[config.mk]
export PLATFORM = ihp-sg13g2
export DESIGN_NAME = nibble_serial_add_ctrl
export DESIGN_NICKNAME = d
export VERILOG_FILES = /design/src/rtl/nibble_serial_add_ctrl_pkg.sv /design/src/rtl/nibble_serial_add_ctrl_rc4.sv /design/src/rtl/nibble_serial_add_ctrl.sv
export SDC_FILE = /design/constraint.sdc
export NUM_CORES = 1
export LEC_CHECK = 0
export ABC_AREA = 1
export BUFFER_PORTS_ARGS = -buffer_cell sg13g2_buf_4
export CORE_UTILIZATION = 35
export DETAILED_ROUTE_END_ITERATION = 8
export PLACE_DENSITY = 0.65
export SETUP_SLACK_MARGIN = 0.02
export SYNTH_ARGS = -nofsm -noshare
export SYNTH_HDL_FRONTEND = slang
export SYNTH_HIERARCHICAL = 1
export SYNTH_SLANG_ARGS = --single-unit
[constraint.sdc]
create_clock -name clock -period 3.06 [get_ports clock]
set_clock_uncertainty 0.1 [all_clocks]
set_input_delay 0.306 -clock clock [delete_from_list [all_inputs] [get_ports clock]]
set_output_delay 0.306 -clock clock [all_outputs]
set_load 0.02 [all_outputs]
[src/rtl/nibble_serial_add_ctrl_pkg.sv]
// Shared definitions for the nibble-serial add/subtract sequencer:
// sequencer state encoding and the width of the shared arithmetic slice.
package nibble_serial_add_ctrl_pkg;

  // Width of the shared ripple slice; operands are walked this many bits per cycle.
  localparam int NIB_W = 4;

  typedef enum logic [1:0] {
    ST_IDLE = 2'd0,
    ST_RUN  = 2'd1,
    ST_DONE = 2'd2
  } state_t;

endpackage

[src/rtl/nibble_serial_add_ctrl_rc4.sv]
// rc4: 4-bit ripple-carry slice with block propagate/generate outputs.
// G/P are carry-in independent so the caller can fold them into flags.
module rc4
  import nibble_serial_add_ctrl_pkg::*;
(
  input  logic [NIB_W-1:0] i_a,
  input  logic [NIB_W-1:0] i_b,
  input  logic             i_cin,
  output logic [NIB_W-1:0] o_sum,
  output logic             o_cout,
  output logic             o_p_block,
  output logic             o_g_block
);

  logic w_c;
  logic w_g;

  // Ripple the carry bit by bit; a second chain seeded with 0 gives block generate.
  always_comb begin
    // NOTE: defaults first so every path assigns every output -- no latch is inferred.
    o_sum = '0;
    w_c   = i_cin;
    w_g   = 1'b0;
    for (int i = 0; i < NIB_W; i++) begin
      o_sum[i] = i_a[i] ^ i_b[i] ^ w_c;
      w_c      = (i_a[i] & i_b[i]) | (w_c & (i_a[i] ^ i_b[i]));
      w_g      = (i_a[i] & i_b[i]) | (w_g & (i_a[i] ^ i_b[i]));
    end
  end

  assign o_cout    = w_c;
  assign o_g_block = w_g;
  assign o_p_block = &(i_a ^ i_b);

endmodule

[src/rtl/nibble_serial_add_ctrl.sv]
// Multi-cycle add/subtract: one rc4 slice is reused across all nibbles,
// LSB first, with the inter-nibble carry held in a flop. Valid/ready on
// both sides; equality, overflow and signed less-than flags on the result.
module nibble_serial_add_ctrl
  import nibble_serial_add_ctrl_pkg::*;
#(
  parameter int WIDTH = 32
) (
  input  logic             clock,
  input  logic             reset,
  input  logic             in_valid,
  output logic             in_ready,
  input  logic [WIDTH-1:0] data_operandA,
  input  logic [WIDTH-1:0] data_operandB,
  input  logic             ctrl_sub,
  output logic             out_valid,
  input  logic             out_ready,
  output logic [WIDTH-1:0] data_result,
  output logic             cout,
  output logic             overflow,
  output logic             isNotEqual,
  output logic             isLessThan
);

  localparam int NNIB  = WIDTH / NIB_W;
  localparam int CNT_W = (NNIB > 1) ? $clog2(NNIB) : 1;
  localparam logic [CNT_W-1:0] LAST_NIB = CNT_W'(NNIB - 1);

  state_t           r_state, w_state_nxt;
  logic [WIDTH-1:0] r_a, r_bx, r_result;
  logic [CNT_W-1:0] r_count;
  logic             r_carry, r_sub, r_all_p, r_sa, r_sb;

  logic [NIB_W-1:0] w_sum;
  logic             w_cout, w_p_block, w_g_block;
  logic             w_accept, w_last, w_overflow;

  assign w_accept = (r_state == ST_IDLE) && in_valid;
  assign w_last   = (r_count == LAST_NIB);

  rc4 u_rc4 (
    .i_a       (r_a[NIB_W-1:0]),
    .i_b       (r_bx[NIB_W-1:0]),
    .i_cin     (r_carry),
    .o_sum     (w_sum),
    .o_cout    (w_cout),
    .o_p_block (w_p_block),
    .o_g_block (w_g_block)
  );

  // State register; reset aborts any operation in flight.
  always_ff @(posedge clock or posedge reset) begin
    // NOTE: sequential state uses non-blocking assignments so all flops update together.
    if (reset) r_state <= ST_IDLE;
    else       r_state <= w_state_nxt;
  end

  // Next-state decode: accept in IDLE, walk the nibbles in RUN, hand off in DONE.
  always_comb begin
    w_state_nxt = r_state;
    unique case (r_state)
      ST_IDLE: if (in_valid)  w_state_nxt = ST_RUN;
      ST_RUN:  if (w_last)    w_state_nxt = ST_DONE;
      ST_DONE: if (out_ready) w_state_nxt = ST_IDLE;
      default:                w_state_nxt = ST_IDLE;
    endcase
  end

  // Datapath: latch operands on accept, then shift one nibble per RUN cycle.
  always_ff @(posedge clock or posedge reset) begin
    if (reset) begin
      r_a      <= '0;
      r_bx     <= '0;
      r_result <= '0;
      r_count  <= '0;
      r_carry  <= 1'b0;
      r_sub    <= 1'b0;
      r_all_p  <= 1'b1;
      r_sa     <= 1'b0;
      r_sb     <= 1'b0;
    end else if (w_accept) begin
      r_a     <= data_operandA;
      r_bx    <= ctrl_sub ? ~data_operandB : data_operandB;
      r_carry <= ctrl_sub;
      r_sub   <= ctrl_sub;
      r_count <= '0;
      r_all_p <= 1'b1;
    end else if (r_state == ST_RUN) begin
      r_a      <= r_a  >> NIB_W;
      r_bx     <= r_bx >> NIB_W;
      r_result <= {w_sum, r_result[WIDTH-1:NIB_W]};
      r_carry  <= w_cout;
      r_all_p  <= r_all_p & w_p_block;
      if (w_last) begin
        r_sa <= r_a[NIB_W-1];
        r_sb <= r_bx[NIB_W-1];
      end else begin
        r_count <= r_count + CNT_W'(1);
      end
    end
  end

  // Handshake outputs come from registered state; in_ready is also masked by reset.
  assign in_ready  = (r_state == ST_IDLE) && !reset;
  assign out_valid = (r_state == ST_DONE);

  // Flags: A == B exactly when every nibble of A + ~B propagates.
  assign w_overflow  = (r_sa == r_sb) && (r_result[WIDTH-1] != r_sa);
  assign data_result = r_result;
  assign cout        = r_carry;
  assign overflow    = w_overflow;
  assign isNotEqual  = r_sub & ~r_all_p;
  assign isLessThan  = r_sub & (r_result[WIDTH-1] ^ w_overflow);

  // The slice carry must agree with its own block generate/propagate.
  a_slice_carry : assert property (@(posedge clock) disable iff (reset)
    (r_state == ST_RUN) |-> (w_cout == (w_g_block | (w_p_block & r_carry))));

endmodule

* After elaboration in Yosys (flattened, before gate mapping) *
Index checks and enable logic that the tools add are counted.
Widths: inputs -> output; s select.

cells by class
  $lt $le $gt $ge = 0
  reductions and logical operators = 11
  muxes and demuxes = 16
  eq/ne operators = 9
  $mul = 0
  div/mod/pow operators = 0
  shifts and indexed selects = 0
  bitwise gates (word level) = 28
  add/sub/neg operators = 1

operators by type and width
  cell                 number
  $mux 32              5
  $not 32->32          1
  $and 1x1->1          11
  $mux 3               3
  $xor 1x1->1          9
  $mux 2               3
  $ne 2x2->1 const B   3
  $pmux 2 s3           1
  $reduce_and 3->1     2
  $mux 1               4
  $or 1x1->1           4
  $reduce_and 2->1     2
  $reduce_and 4->1     1
  $xor 4x4->4          1
  $add 3x1->3 const B  1
  $eq 3x3->1 const B   1
  $logic_and 1x1->1    3
  $eq 2x1->1 const B   1
  $eq 2x2->1 const B   1
  $logic_not 2->1      1
  $ne 2x1->1 const B   1
  $not 1->1            2
  $reduce_bool 2->1    1
  $eq 1x1->1           1
  2 further kinds      2

storage, ports and cells
  bits of input ports = 69
  bits in registers = 106
  latch bits = 0
  memories kept = 0
  logic and storage cells = 75
  ROM bits = 0
  memory bits (writable) = 0

* Logic depth before layout (Yosys ltp) *
Gate-level depths: netlist of the first run.

  depth after elaboration = 11
  depth in mapped cells = 12
  mapped depth without buffers = 12

* Modules after synthesis *
Netlist of the first run, hierarchy kept.

by module, submodules not included
  module                  cells each  sequential area each (µm²)  area an instance (µm²)  instances
  nibble_serial_add_ctrl  566         5192.8                      9571.0                  1
  rc4                     37          0.0                         323.0                   1

* Least setup slack after synthesis of the first run *
No wires, ideal clock.

  path kind = register -> register
  from = register r_carry (netlist: cout)
  to = register r_carry (netlist: cout)
  path slack = 1.996 ns
  buffers on the path = 0
  library setup time = 0.117 ns
  required time = 2.843 ns
  cell stages (with the launch flop) = 12
  arrival time = 0.847 ns
  cell sequence = dfrbpq_1 inv_2 o21ai_1 nand2_1 nand2_2 nand2_2 nand2_2 nand2_1 nand2_1 nor2b_1 a21oi_1 nand2_1

between the ends
  cells in the longest elaborated chain, start to end = 10

ends and longest elaborated chain
  element                   line                              source
  start: declaration        nibble_serial_add_ctrl.sv:32      logic r_carry, r_sub, r_all_p, r_sa, r_sb;
  start signal: assignment  nibble_serial_add_ctrl.sv:84      r_carry <= ctrl_sub;
  start signal: assignment  nibble_serial_add_ctrl.sv:92      r_carry <= w_cout;
  $and 1x1->1               nibble_serial_add_ctrl_rc4.sv:26  w_c = (i_a[i] & i_b[i]) | (w_c & (i_a[i] ^ i_b[i]));
  $or 1x1->1                nibble_serial_add_ctrl_rc4.sv:26
  $and 1x1->1               nibble_serial_add_ctrl_rc4.sv:26
  $or 1x1->1                nibble_serial_add_ctrl_rc4.sv:26
  $and 1x1->1               nibble_serial_add_ctrl_rc4.sv:26
  $or 1x1->1                nibble_serial_add_ctrl_rc4.sv:26
  $and 1x1->1               nibble_serial_add_ctrl_rc4.sv:26
  $or 1x1->1                nibble_serial_add_ctrl_rc4.sv:26
  via w_cout                nibble_serial_add_ctrl.sv:35      logic w_cout, w_p_block, w_g_block;
  $mux 1                    nibble_serial_add_ctrl.sv:88      end else if (r_state == ST_RUN) begin
  $mux 1                    nibble_serial_add_ctrl.sv:81      end else if (w_accept) begin

The timed path passes the listed nets, and every way through them passes these cells. The select of a mux whose other input is x is not followed.
A chain may end at the register's enable or synchronous reset.

* Final worst setup path of the first run *
  from = register r_state[0]
  to = register r_a[31]

between the ends
  cells in the longest elaborated chain, start to end = 3
  elaborated cells on any way between the ends = 5
  classes of those cells = 1 x eq/ne; 1 x mux; 3 x reduce/logical

ends and longest elaborated chain
  element                                       line                          source
  start: declaration                            nibble_serial_add_ctrl.sv:29  state_t r_state, w_state_nxt;
  start signal: assignment                      nibble_serial_add_ctrl.sv:55  else r_state <= w_state_nxt;
  $logic_not 2->1                               nibble_serial_add_ctrl.sv:38  assign w_accept = (r_state == ST_IDLE) && in_valid;
  $logic_and 1x1->1                             nibble_serial_add_ctrl.sv:38
  $mux 32 or $reduce_bool 2->1 (tied branches)  n/a
  end signal: assignment                        nibble_serial_add_ctrl.sv:82  r_a <= data_operandA;
  end signal: assignment                        nibble_serial_add_ctrl.sv:89  r_a <= r_a >> NIB_W;
  end: declaration                              nibble_serial_add_ctrl.sv:30  logic [WIDTH-1:0] r_a, r_bx, r_result;

Parallel ways exist; a longest one is shown, timed or not.

==> results of run 1 <==
[layout make-up]
type | count | area (um2) | share of cell area
flip-flops and latches | 106 | 5193 | 0.4284
multi-input cells | 433 | 4028 | 0.3323
repair buffers | 164 | 1965 | 0.1621
clock buffers | 17 | 749.3 | 0.06183
inverters | 27 | 152.4 | 0.01257
clock inverters | 6 | 32.66 | 0.002695
[cell usage in the layout, fill, tap and decap left out]
cell type and instances:
inv_1 30, nor2_2 4, xor2_1 2, a21oi_1 34
mux2_1 30, o21ai_1 19, nor3_1 4, buf_1 55
buf_8 1, dfrbpq_1 106, nor2b_1 30, buf_16 16
buf_4 106, xnor2_1 30, nand2b_1 2, nand2_1 219
nand3_1 4, nand2_2 38, nor2b_2 1, nor2_1 16
buf_2 3, inv_2 3
[registers in the layout, summed over array words and instances (netlist names)]
| register | flops |
|---|---|
| r_a | 32 |
| r_sub | 1 |
| r_sb | 1 |
| r_bx | 32 |
| cout | 1 |
| r_count | 3 |
| r_state | 2 |
| r_sa | 1 |
| data_result | 32 |
| r_all_p | 1 |
[worst max-delay path: stages (launching register included)]
cell and delay (ns):
dfrbpq_1 0.20, nor3_1 0.33, buf_1 0.22, buf_1 0.15, buf_1 0.17, buf_1 0.19
buf_1 0.18, nand2_1 0.08, o21ai_1 0.04
[metal layers]
layer | vias to the layer above | global-route usage
Metal4 | 0 | 0.0004329
Metal5 | - | 0
Metal1 | 2251 | -
Metal3 | 38 | 0.09301
Metal2 | 1719 | 0.1463
[per-stage QoR]
| stage | util | cells | hold WS, ns | setup slack, ns |
|---|---|---|---|---|
| final | 0.4350 | 753 | 0.06919 | 1.257 |
| after global routing | 0.4350 | 753 | 0.04719 | 1.056 |
| after CTS | 0.4350 | 753 | 0.05545 | 1.223 |
| after detailed placement | 0.4069 | 730 | 0.1813 | 1.076 |
| after global placement | 0.4069 | 730 | 0.1804 | 1.119 |
| after floorplan | - | 598 | 0.1680 | 0.6243 |
[power groups by stage]
stage | combinational (mW) | clock [mW] | sequential (mW)
2_1_floorplan | 1.43 | 0 | 3.17
3_3_place_gp | 1.99 | 0 | 3.12
3_5_place_dp | 2.01 | 0 | 3.12
4_1_cts | 2.02 | 1.21 | 3.11
5_1_grt | 2.23 | 1.26 | 3.16
6_report | 2.00 | 1.18 | 3.09
[path summary, 6_finish.rpt]
path,slack (ns),to,from
setup / recovery,1.26,r_a[31]$_DFFE_PP0P_,r_state[0]$_DFFE_PP0P_
hold / removal,0.07,r_a[30]$_DFFE_PP0P_,data_operandA[30]
setup reg to reg,1.26,r_a[31]$_DFFE_PP0P_,r_state[0]$_DFFE_PP0P_
hold reg to reg,0.19,r_all_p$_DFFE_PP1P_,r_all_p$_DFFE_PP1P_
max in group asynchronous,1.82,r_a[22]$_DFFE_PP0P_,reset
min in group asynchronous,0.29,data_result[29]$_DFFE_PP0P_,reset
==> results.py, run 1 <==
metrics = {
    "floorplanning": {
        "floorplan.initialDensity": 0.3537,
        "rows": 44,
        "floorplan.tapcells": 0,
        "fp.dieH_um": 202.8,
        "die_area_mm2": 0.04113,
        "design.core.area_mm2": 0.02786,
        "io_pins": 107,
        "die_width_um": 202.8,
    },
    "setup_path": {
        "criticalPathCategory": "reg2reg",
        "critical_path.startpoint_type": "flip-flop",
        "critical_path_arrival_ns": 1.87,
        "critical_path.max_fanout": 8,
        "logic_depth_of_the_worst_register_to_register_path": 8,
        "sort_of_element_at_the_end_of_the_critical_path": "flip-flop",
        "crit_required_ns": 3.13,
    },
    "clock_tree": {
        "worstSkewPairLatency_ns": 0.30,
        "clock_tree.root_cell": "buf_8",
        "cts_htree_levels": 4,
        "clkTransAtPathRegs_ns": 0.03,
        "maximum_clock_insertion_buffer_count": 2,
        "cts.hold.buffers_added": 0,
        "postCtsSetupBuffers": 0,
        "cts_tree": "done",
        "cts_resized": 0,
        "cts_inserted_buffers": 17,
        "numClockSinks": 106,
    },
    "power_and_ir_drop": {
        "power_per_cell_area_mw_per_mm2": 517.3,
        "p_total_mw": 6.270,
        "power_switching_share": 0.2713,
        "clockPowerShare": 0.188,
        "power.share.combinational": 0.318,
        "part_of_the_power_in_registers": 0.493,
        "static-leakage-power_nw": 1066,
        "internal_power_mw": 4.568,
        "ir_drop_v": 0.008797,
        "p_sw_mw": 1.701,
    },
    "outcome": {
        "violations": "max-fanout violations",
        "outcome": "finished with violations",
    },
    "timing": {
        "setup_total_negative_slack_ns": 0,
        "tightest_slew_ns": 0.3718,
        "achievable-frequency_ghz": 0.5546,
        "final_period_demand_of_the_worst_path_ns": 1.803,
        "post-route-period-util": 0.5892,
        "final-hold-violation-count": 0,
        "slew_headroom": 0.8517,
        "setup_viol": 0,
        "drv_fanout": 1,
        "slew_violations": 0,
        "setup_repair_after_global_routing_missed_its_margin": "no",
    },
    "detailed_routing": {
        "route.detailed.drc": 0,
        "dr_wl_metal3_um": 7671,
        "first_pass_iters": 4,
        "first_iter_violations": 211,
        "viasPerCell": 5.323,
        "highest-signal-layer": "Metal4",
        "routed-via-count": 4008,
        "wl_metal2_um": 9440,
        "antenna_left": 0,
        "wl_metal4_um": 204,
        "wl_per_cell_um": 23.00,
        "wl_um": 17320,
    },
    "global_routing": {
        "globalRouteOverflowTotal": 0,
        "grt_first_pass_wirelength_um": 27440,
        "grt.total_usage": 0.05846,
        "grt_start_max_net_pins": 17,
        "grt_pass1_vias": 4239,
        "initial_antenna_violation_count": 0,
    },
    "final_layout": {
        "area.growth.synth_to_final_pct": 22.98,
        "fin_nets": 818,
        "layout.cell_area.non_filler_mm2": 0.01212,
        "layout-drive-gt1-share": 0.2284,
        "n_fill_cell": 1694,
        "insertedDiodeCount": 0,
    },
    "placed_design": {
        "dp.final_hpwl_um": 13660,
        "dpl_cell_area_mm2": 0.01134,
        "gp_congestion": 0.5277,
        "placement.io_buffers": 106,
    },
    "hold_path": {
        "holdPathStages": 3,
        "hp-class": "in2reg",
    },
    "synth": {
        "syn_avg_cell_area_um2": 16.48,
        "syn-num-nets": 667,
        "netlist_instances": 598,
        "syn-cell-area_mm2": 0.009856,
        "number_of_warnings_printed_during_yosys_synthesis": 4,
    },
    "flow_run": {
        "drv.max_cap_violation_count": 0,
    },
}
Power figures use the tool's default switching activity.
==> run 2: changes to the inputs <==
==> constraint.sdc (replaced) <==
create_clock -name clock -period 1.8 [get_ports clock]
set_clock_uncertainty 0.1 [all_clocks]
set_input_delay 0.18 -clock clock [delete_from_list [all_inputs] [get_ports clock]]
set_output_delay 0.18 -clock clock [all_outputs]
set_load 0.02 [all_outputs]
==> results.py, run 2 (synthesis gave the netlist of run 1 again) <==
metrics = {
    "outcome": {
        "outcome": "finished with violations",
        "violations": "max-fanout violations",
    },
    "global_routing": {
        "grt_pass1_vias": 4382,
        "globalRouteOverflowTotal": 0,
        "initial_antenna_violation_count": 0,
        "grt_start_max_net_pins": 17,
        "grt.total_usage": 0.06120,
        "grt_first_pass_wirelength_um": 28520,
    },
    "hold_path": {
        "hp-class": "in2reg",
        "hold-path-endpoint": "r_a[2]$_DFFE_PP0P_",
        "holdCritStartpoint": "data_operandA[2]",
        "holdPathStages": 3,
    },
    "timing": {
        "achievable-frequency_ghz": 0.7241,
        "post-route-period-util": 0.7673,
        "drv_fanout": 1,
        "setup_viol": 0,
        "tightest_slew_ns": 0.3387,
        "slew_headroom": 0.8649,
        "final-hold-violation-count": 0,
        "setup_repair_after_global_routing_missed_its_margin": "no",
        "final_period_demand_of_the_worst_path_ns": 1.381,
        "hold-worst-slack_ns": 0.01432,
        "setup_total_negative_slack_ns": 0,
        "slew_violations": 0,
    },
    "setup_path": {
        "critical_path_arrival_ns": 1.46,
        "regToRegStartpoint": "r_state[0]$_DFFE_PP0P_",
        "critical_path.max_fanout": 8,
        "crit_chain": "inv_2, nor2_2, buf_1, buf_1, buf_1, nand2_1, nand2_1, nand2_1, nand2_1",
        "critical_path.startpoint_type": "flip-flop",
        "max_stage_delay_ns": 0.22,
        "criticalPathCategory": "reg2reg",
        "crit_top_cell": "nand2_1",
        "r2r_setup_slack_ns": 0.42,
        "crit_required_ns": 1.88,
        "r2r-end": "r_bx[21]$_DFFE_PP0P_",
        "sort_of_element_at_the_end_of_the_critical_path": "flip-flop",
        "timing.critical_path.slowest_stage_cell": "dfrbpq_1",
        "logic_depth_of_the_worst_register_to_register_path": 9,
    },
    "clock_tree": {
        "cts_inserted_buffers": 17,
        "worstSkewPairLatency_ns": 0.30,
        "maximum_clock_insertion_buffer_count": 2,
        "clkTransAtPathRegs_ns": 0.03,
        "clock_tree.root_cell": "buf_8",
        "numClockSinks": 106,
        "cts_htree_levels": 4,
        "cts_tree": "done",
    },
    "detailed_routing": {
        "wl_um": 18160,
        "viasPerCell": 5.151,
        "routed-via-count": 4085,
        "antenna_left": 0,
        "route.detailed.drc": 0,
        "wl_per_cell_um": 22.90,
        "first_pass_iters": 4,
        "first_iter_violations": 162,
    },
    "final_layout": {
        "layout.cells.most_common": "nand2_1",
        "area.growth.synth_to_final_pct": 28.79,
        "fin_nets": 858,
        "mostFrequentLayoutCells": "nand2_1, dfrbpq_1, buf_4",
        "insertedDiodeCount": 0,
        "final_cell_count_no_fill": 793,
        "layout-drive-gt1-share": 0.2182,
        "multi_input_comb_area_mm2": 0.004028,
        "n_fill_cell": 1641,
        "utilization_of_the_core_after_routing": 0.4556,
        "seqCellArea_mm2": 0.005193,
    },
    "power_and_ir_drop": {
        "ir_drop_v": 0.01509,
        "power_per_cell_area_mw_per_mm2": 844.0,
        "static-leakage-power_nw": 1047,
    },
    "floorplanning": {
        "fp.dieH_um": 202.8,
        "die_area_mm2": 0.04113,
        "floorplan.tapcells": 0,
        "io_pins": 107,
        "rows": 44,
        "design.core.area_mm2": 0.02786,
        "die_width_um": 202.8,
        "floorplan.initialDensity": 0.3537,
    },
    "flow_run": {
        "drv.max_cap_violation_count": 0,
    },
    "placed_design": {
        "placement.io_buffers": 106,
        "gp_congestion": 0.5272,
        "dp.final_hpwl_um": 13960,
        "placed_cells_incl_taps": 739,
    },
}
run 2: cell types whose count changed in the layout (fill, tap and decap cells not counted), sizes merged:
cell / previous run / this run
dlygate4sd3: 0 / 31
buf: 181 / 190
run 2: stage by stage:
step / power [mW] / cell area, um2 / setup slack (ns)
final: 10.71 / 12690 / 0.4189
after global routing: 11.36 / 12690 / 0.2561
after CTS: 10.83 / 12690 / 0.4041
after detailed placement: 8.750 / 11410 / 0.4263
after global placement: 8.709 / 11410 / 0.4476
after floorplan: 7.808 / 9858 / 0.3844
run 2: repair_timing:
| action | CTS | global route |
|---|---|---|
| setup buffers | 0 | 0 |
| endpoints found under the hold margin | 31 | 0 |
| resized for setup | 0 | 0 |
| hold buffers | 31 | 0 |
run 2: layer usage:
metal | part of all wire | track usage | routed length [um] | vias up
Metal1 | - | - | - | 2339
Metal2 | 0.56 | 0.1564 | 10190 | 1720
Metal3 | 0.43 | 0.09475 | 7819 | 26
Metal4 | 0.0078 | 0.0006493 | 142 | 0
Metal5 | 0 | 0 | 0 | -
run 2: final cells by class:
type	instances	area share
inverters	27	0.01215
repair buffers	204	0.1998
clock buffers	17	0.05903
multi-input cells	433	0.3173
flip-flops and latches	106	0.4091
clock inverters	6	0.002573
run 2: worst max-delay path: cells and delay by family (launching register included):
family	cells	cell delay (ns)
buffers and inverters	4	0.58
DFF	1	0.22
and+or+nand+nor	5	0.37
run 2: how the worst max path moves through the flow:
stage,startpoint,end,slack [ns],cells after the start
after global routing,r_state[0]$_DFFE_PP0P_,r_bx[21]$_DFFE_PP0P_,0.26,9
after detailed placement,in_valid,r_a[18]$_DFFE_PP0P_,0.43,8
after floorplan,reset,cout$_DFFE_PP0P_,0.38,1
after CTS,r_state[0]$_DFFE_PP0P_,r_bx[21]$_DFFE_PP0P_,0.40,9
final,r_state[0]$_DFFE_PP0P_,r_bx[21]$_DFFE_PP0P_,0.42,9
after global placement,in_valid,r_a[13]$_DFFE_PP0P_,0.45,8
run 2: power by group:
| part | internal [mW] | switching [mW] | total (mW) |
|---|---|---|---|
| logic | 1.68 | 1.76 | 3.44 |
| registers | 4.79 | 0.477 | 5.27 |
| clock network | 1.34 | 0.665 | 2.01 |
| total | 7.81 | 2.90 | 10.7 |
==> run 3: changes to the inputs <==
--- a/config.mk
+++ b/config.mk
@@ -9,7 +9,7 @@
 export BUFFER_PORTS_ARGS = -buffer_cell sg13g2_buf_4
 export CORE_UTILIZATION = 35
 export DETAILED_ROUTE_END_ITERATION = 8
-export PLACE_DENSITY = 0.65
+export PLACE_DENSITY = 0.67
 export SETUP_SLACK_MARGIN = 0.02
 export SYNTH_ARGS = -nofsm -noshare
 export SYNTH_HDL_FRONTEND = slang
==> constraint.sdc (replaced) <==
create_clock -name clock -period 1.2 [get_ports clock]
set_clock_uncertainty 0.1 [all_clocks]
set_input_delay 0.12 -clock clock [delete_from_list [all_inputs] [get_ports clock]]
set_output_delay 0.12 -clock clock [all_outputs]
set_load 0.02 [all_outputs]
==> results.py, run 3 (synthesis gave the netlist of run 1 again) <==
metrics = {
    "detailed_routing": {
        "first_iter_violations": 157,
        "route.detailed.drc": 0,
        "wl_um": 18680,
        "viasPerCell": 5.100,
        "wl_per_cell_um": 22.67,
        "routed-via-count": 4202,
        "antenna_left": 0,
        "first_pass_iters": 4,
    },
    "clock_tree": {
        "clkTransAtPathRegs_ns": 0.03,
        "cts_inserted_buffers": 17,
        "worstSkewPairLatency_ns": 0.29,
        "cts_tree": "done",
        "clock_tree.root_cell": "buf_8",
        "cts_htree_levels": 4,
        "maximum_clock_insertion_buffer_count": 2,
        "numClockSinks": 106,
    },
    "final_layout": {
        "insertedDiodeCount": 0,
        "fin_nets": 889,
        "utilization_of_the_core_after_routing": 0.4771,
        "mostFrequentLayoutCells": "nand2_1, buf_4, dfrbpq_1",
        "layout.cells.most_common": "nand2_1",
        "layout-drive-gt1-share": 0.2694,
        "area.growth.synth_to_final_pct": 34.89,
    },
    "floorplanning": {
        "fp.dieH_um": 202.8,
        "floorplan.initialDensity": 0.3537,
        "die_area_mm2": 0.04113,
        "io_pins": 107,
        "die_width_um": 202.8,
        "rows": 44,
        "design.core.area_mm2": 0.02786,
        "floorplan.tapcells": 0,
    },
    "placed_design": {
        "placement.io_buffers": 106,
        "dp.final_hpwl_um": 14280,
        "gp_congestion": 0.5257,
    },
    "global_routing": {
        "grt_start_max_net_pins": 17,
        "grt_first_pass_wirelength_um": 29980,
        "grt.total_usage": 0.06304,
        "initial_antenna_violation_count": 0,
        "grt_pass1_vias": 4567,
        "globalRouteOverflowTotal": 0,
    },
    "setup_path": {
        "max_stage_delay_ns": 0.20,
        "critical_path.max_fanout": 3,
        "sort_of_element_at_the_end_of_the_critical_path": "flip-flop",
        "r2r_setup_slack_ns": 0.09,
        "crit_required_ns": 1.28,
        "critical_path_arrival_ns": 1.19,
        "crit_chain": "nor2_2, o21ai_1, nand2_2, nand2_2, nand2_2, nand2_2, nand2_2, nand2_2, nor2b_2, a21oi_2, nand2_1",
        "crit_top_cell": "nand2_2",
        "critical_path.startpoint_type": "flip-flop",
        "criticalPathCategory": "reg2reg",
        "timing.critical_path.slowest_stage_cell": "dfrbpq_2",
    },
    "timing": {
        "setup_viol": 0,
        "setup_repair_after_global_routing_missed_its_margin": "yes",
        "final_period_demand_of_the_worst_path_ns": 1.110,
        "drv_fanout": 1,
        "slew_violations": 0,
        "post-route-period-util": 0.9247,
        "final-hold-violation-count": 0,
        "tightest_slew_ns": 0.2025,
        "achievable-frequency_ghz": 0.9012,
        "hold-worst-slack_ns": 0.01215,
        "slew_headroom": 0.9193,
    },
    "hold_path": {
        "hp-class": "in2reg",
    },
    "power_and_ir_drop": {
        "static-leakage-power_nw": 1020,
        "power_per_cell_area_mw_per_mm2": 1248,
        "power_switching_share": 0.2698,
        "part_of_the_power_in_registers": 0.478,
        "internal_power_mw": 12.11,
        "clockPowerShare": 0.181,
        "p_sw_mw": 4.476,
        "p_total_mw": 16.59,
        "ir_drop_v": 0.02288,
        "power.share.combinational": 0.341,
    },
    "flow_run": {
        "drv.max_cap_violation_count": 0,
    },
    "outcome": {
        "violations": "max-fanout violations",
        "outcome": "finished with violations",
    },
}
run 3: power groups by stage:
stage / clock network [mW] / registers [mW] / logic, mW
global route: 3.21 / 8.09 / 6.30
global placement: 0 / 7.94 / 5.33
CTS: 3.08 / 7.94 / 5.57
detailed placement: 0 / 7.97 / 5.39
floorplan: 0 / 8.06 / 3.65
finish: 3.01 / 7.92 / 5.65
run 3: layer usage:
| layer | part of all wire | wire, um | track usage | up-vias |
|---|---|---|---|---|
| Metal5 | 0 | 0 | 0 | - |
| Metal2 | 0.53 | 9977 | 0.1523 | 1778 |
| Metal4 | 0.0047 | 87 | 0 | 2 |
| Metal3 | 0.46 | 8617 | 0.1049 | 25 |
| Metal1 | - | - | - | 2397 |
run 3: worst paths after layout:
check,start,endpoint,cells past startpoint
max reg2reg,r_bx[0]$_DFFE_PP0P_,cout$_DFFE_PP0P_,11
max in group asynchronous,reset,r_bx[13]$_DFFE_PP0P_,5
min,data_operandB[19],r_bx[19]$_DFFE_PP0P_,5
min in group asynchronous,reset,r_state[1]$_DFFE_PP0P_,3
min reg2reg,r_a[10]$_DFFE_PP0P_,r_a[10]$_DFFE_PP0P_,2
max,r_bx[0]$_DFFE_PP0P_,cout$_DFFE_PP0P_,11
run 3: cell type report:
class                   instances  area, um2
clock buffers                  17      749.3
fillers                      1598      14570
repair buffers                235       3090
flip-flops and latches        106       5202
inverters                      27      157.9
clock inverters                 6      32.66
multi-input cells             433       4062
run 3: worst max-delay path: cells and delay by family, from the launching register on:
| family | cells | cell delay (ns) |
|---|---|---|
| compound gates | 2 | 0.19 |
| flops | 1 | 0.20 |
| simple gates | 9 | 0.50 |
run 3: per-stage QoR:
step           instances  setup slack, ns  TNS [ns]  cell area [um2]
5_1_grt              824         0.006846         0            13290
3_5_place_dp         746         -0.03382   -0.1598            11590
4_1_cts              817          0.02317         0            13160
6_report             824          0.09034         0            13290
3_3_place_gp         746          0.01988         0            11590
2_1_floorplan        598           0.1379         0             9861
run 3: what timing repair did:
item | CTS | global route
endpoints found under the hold margin | 48 | 1
endpoints found under the setup margin | 53 | 55
gates cloned | 0 | 0
gates resized for setup | 1 | 22
hold buffers | 46 | 1
setup buffers | 2 | 6
pin swaps | 1 | 5
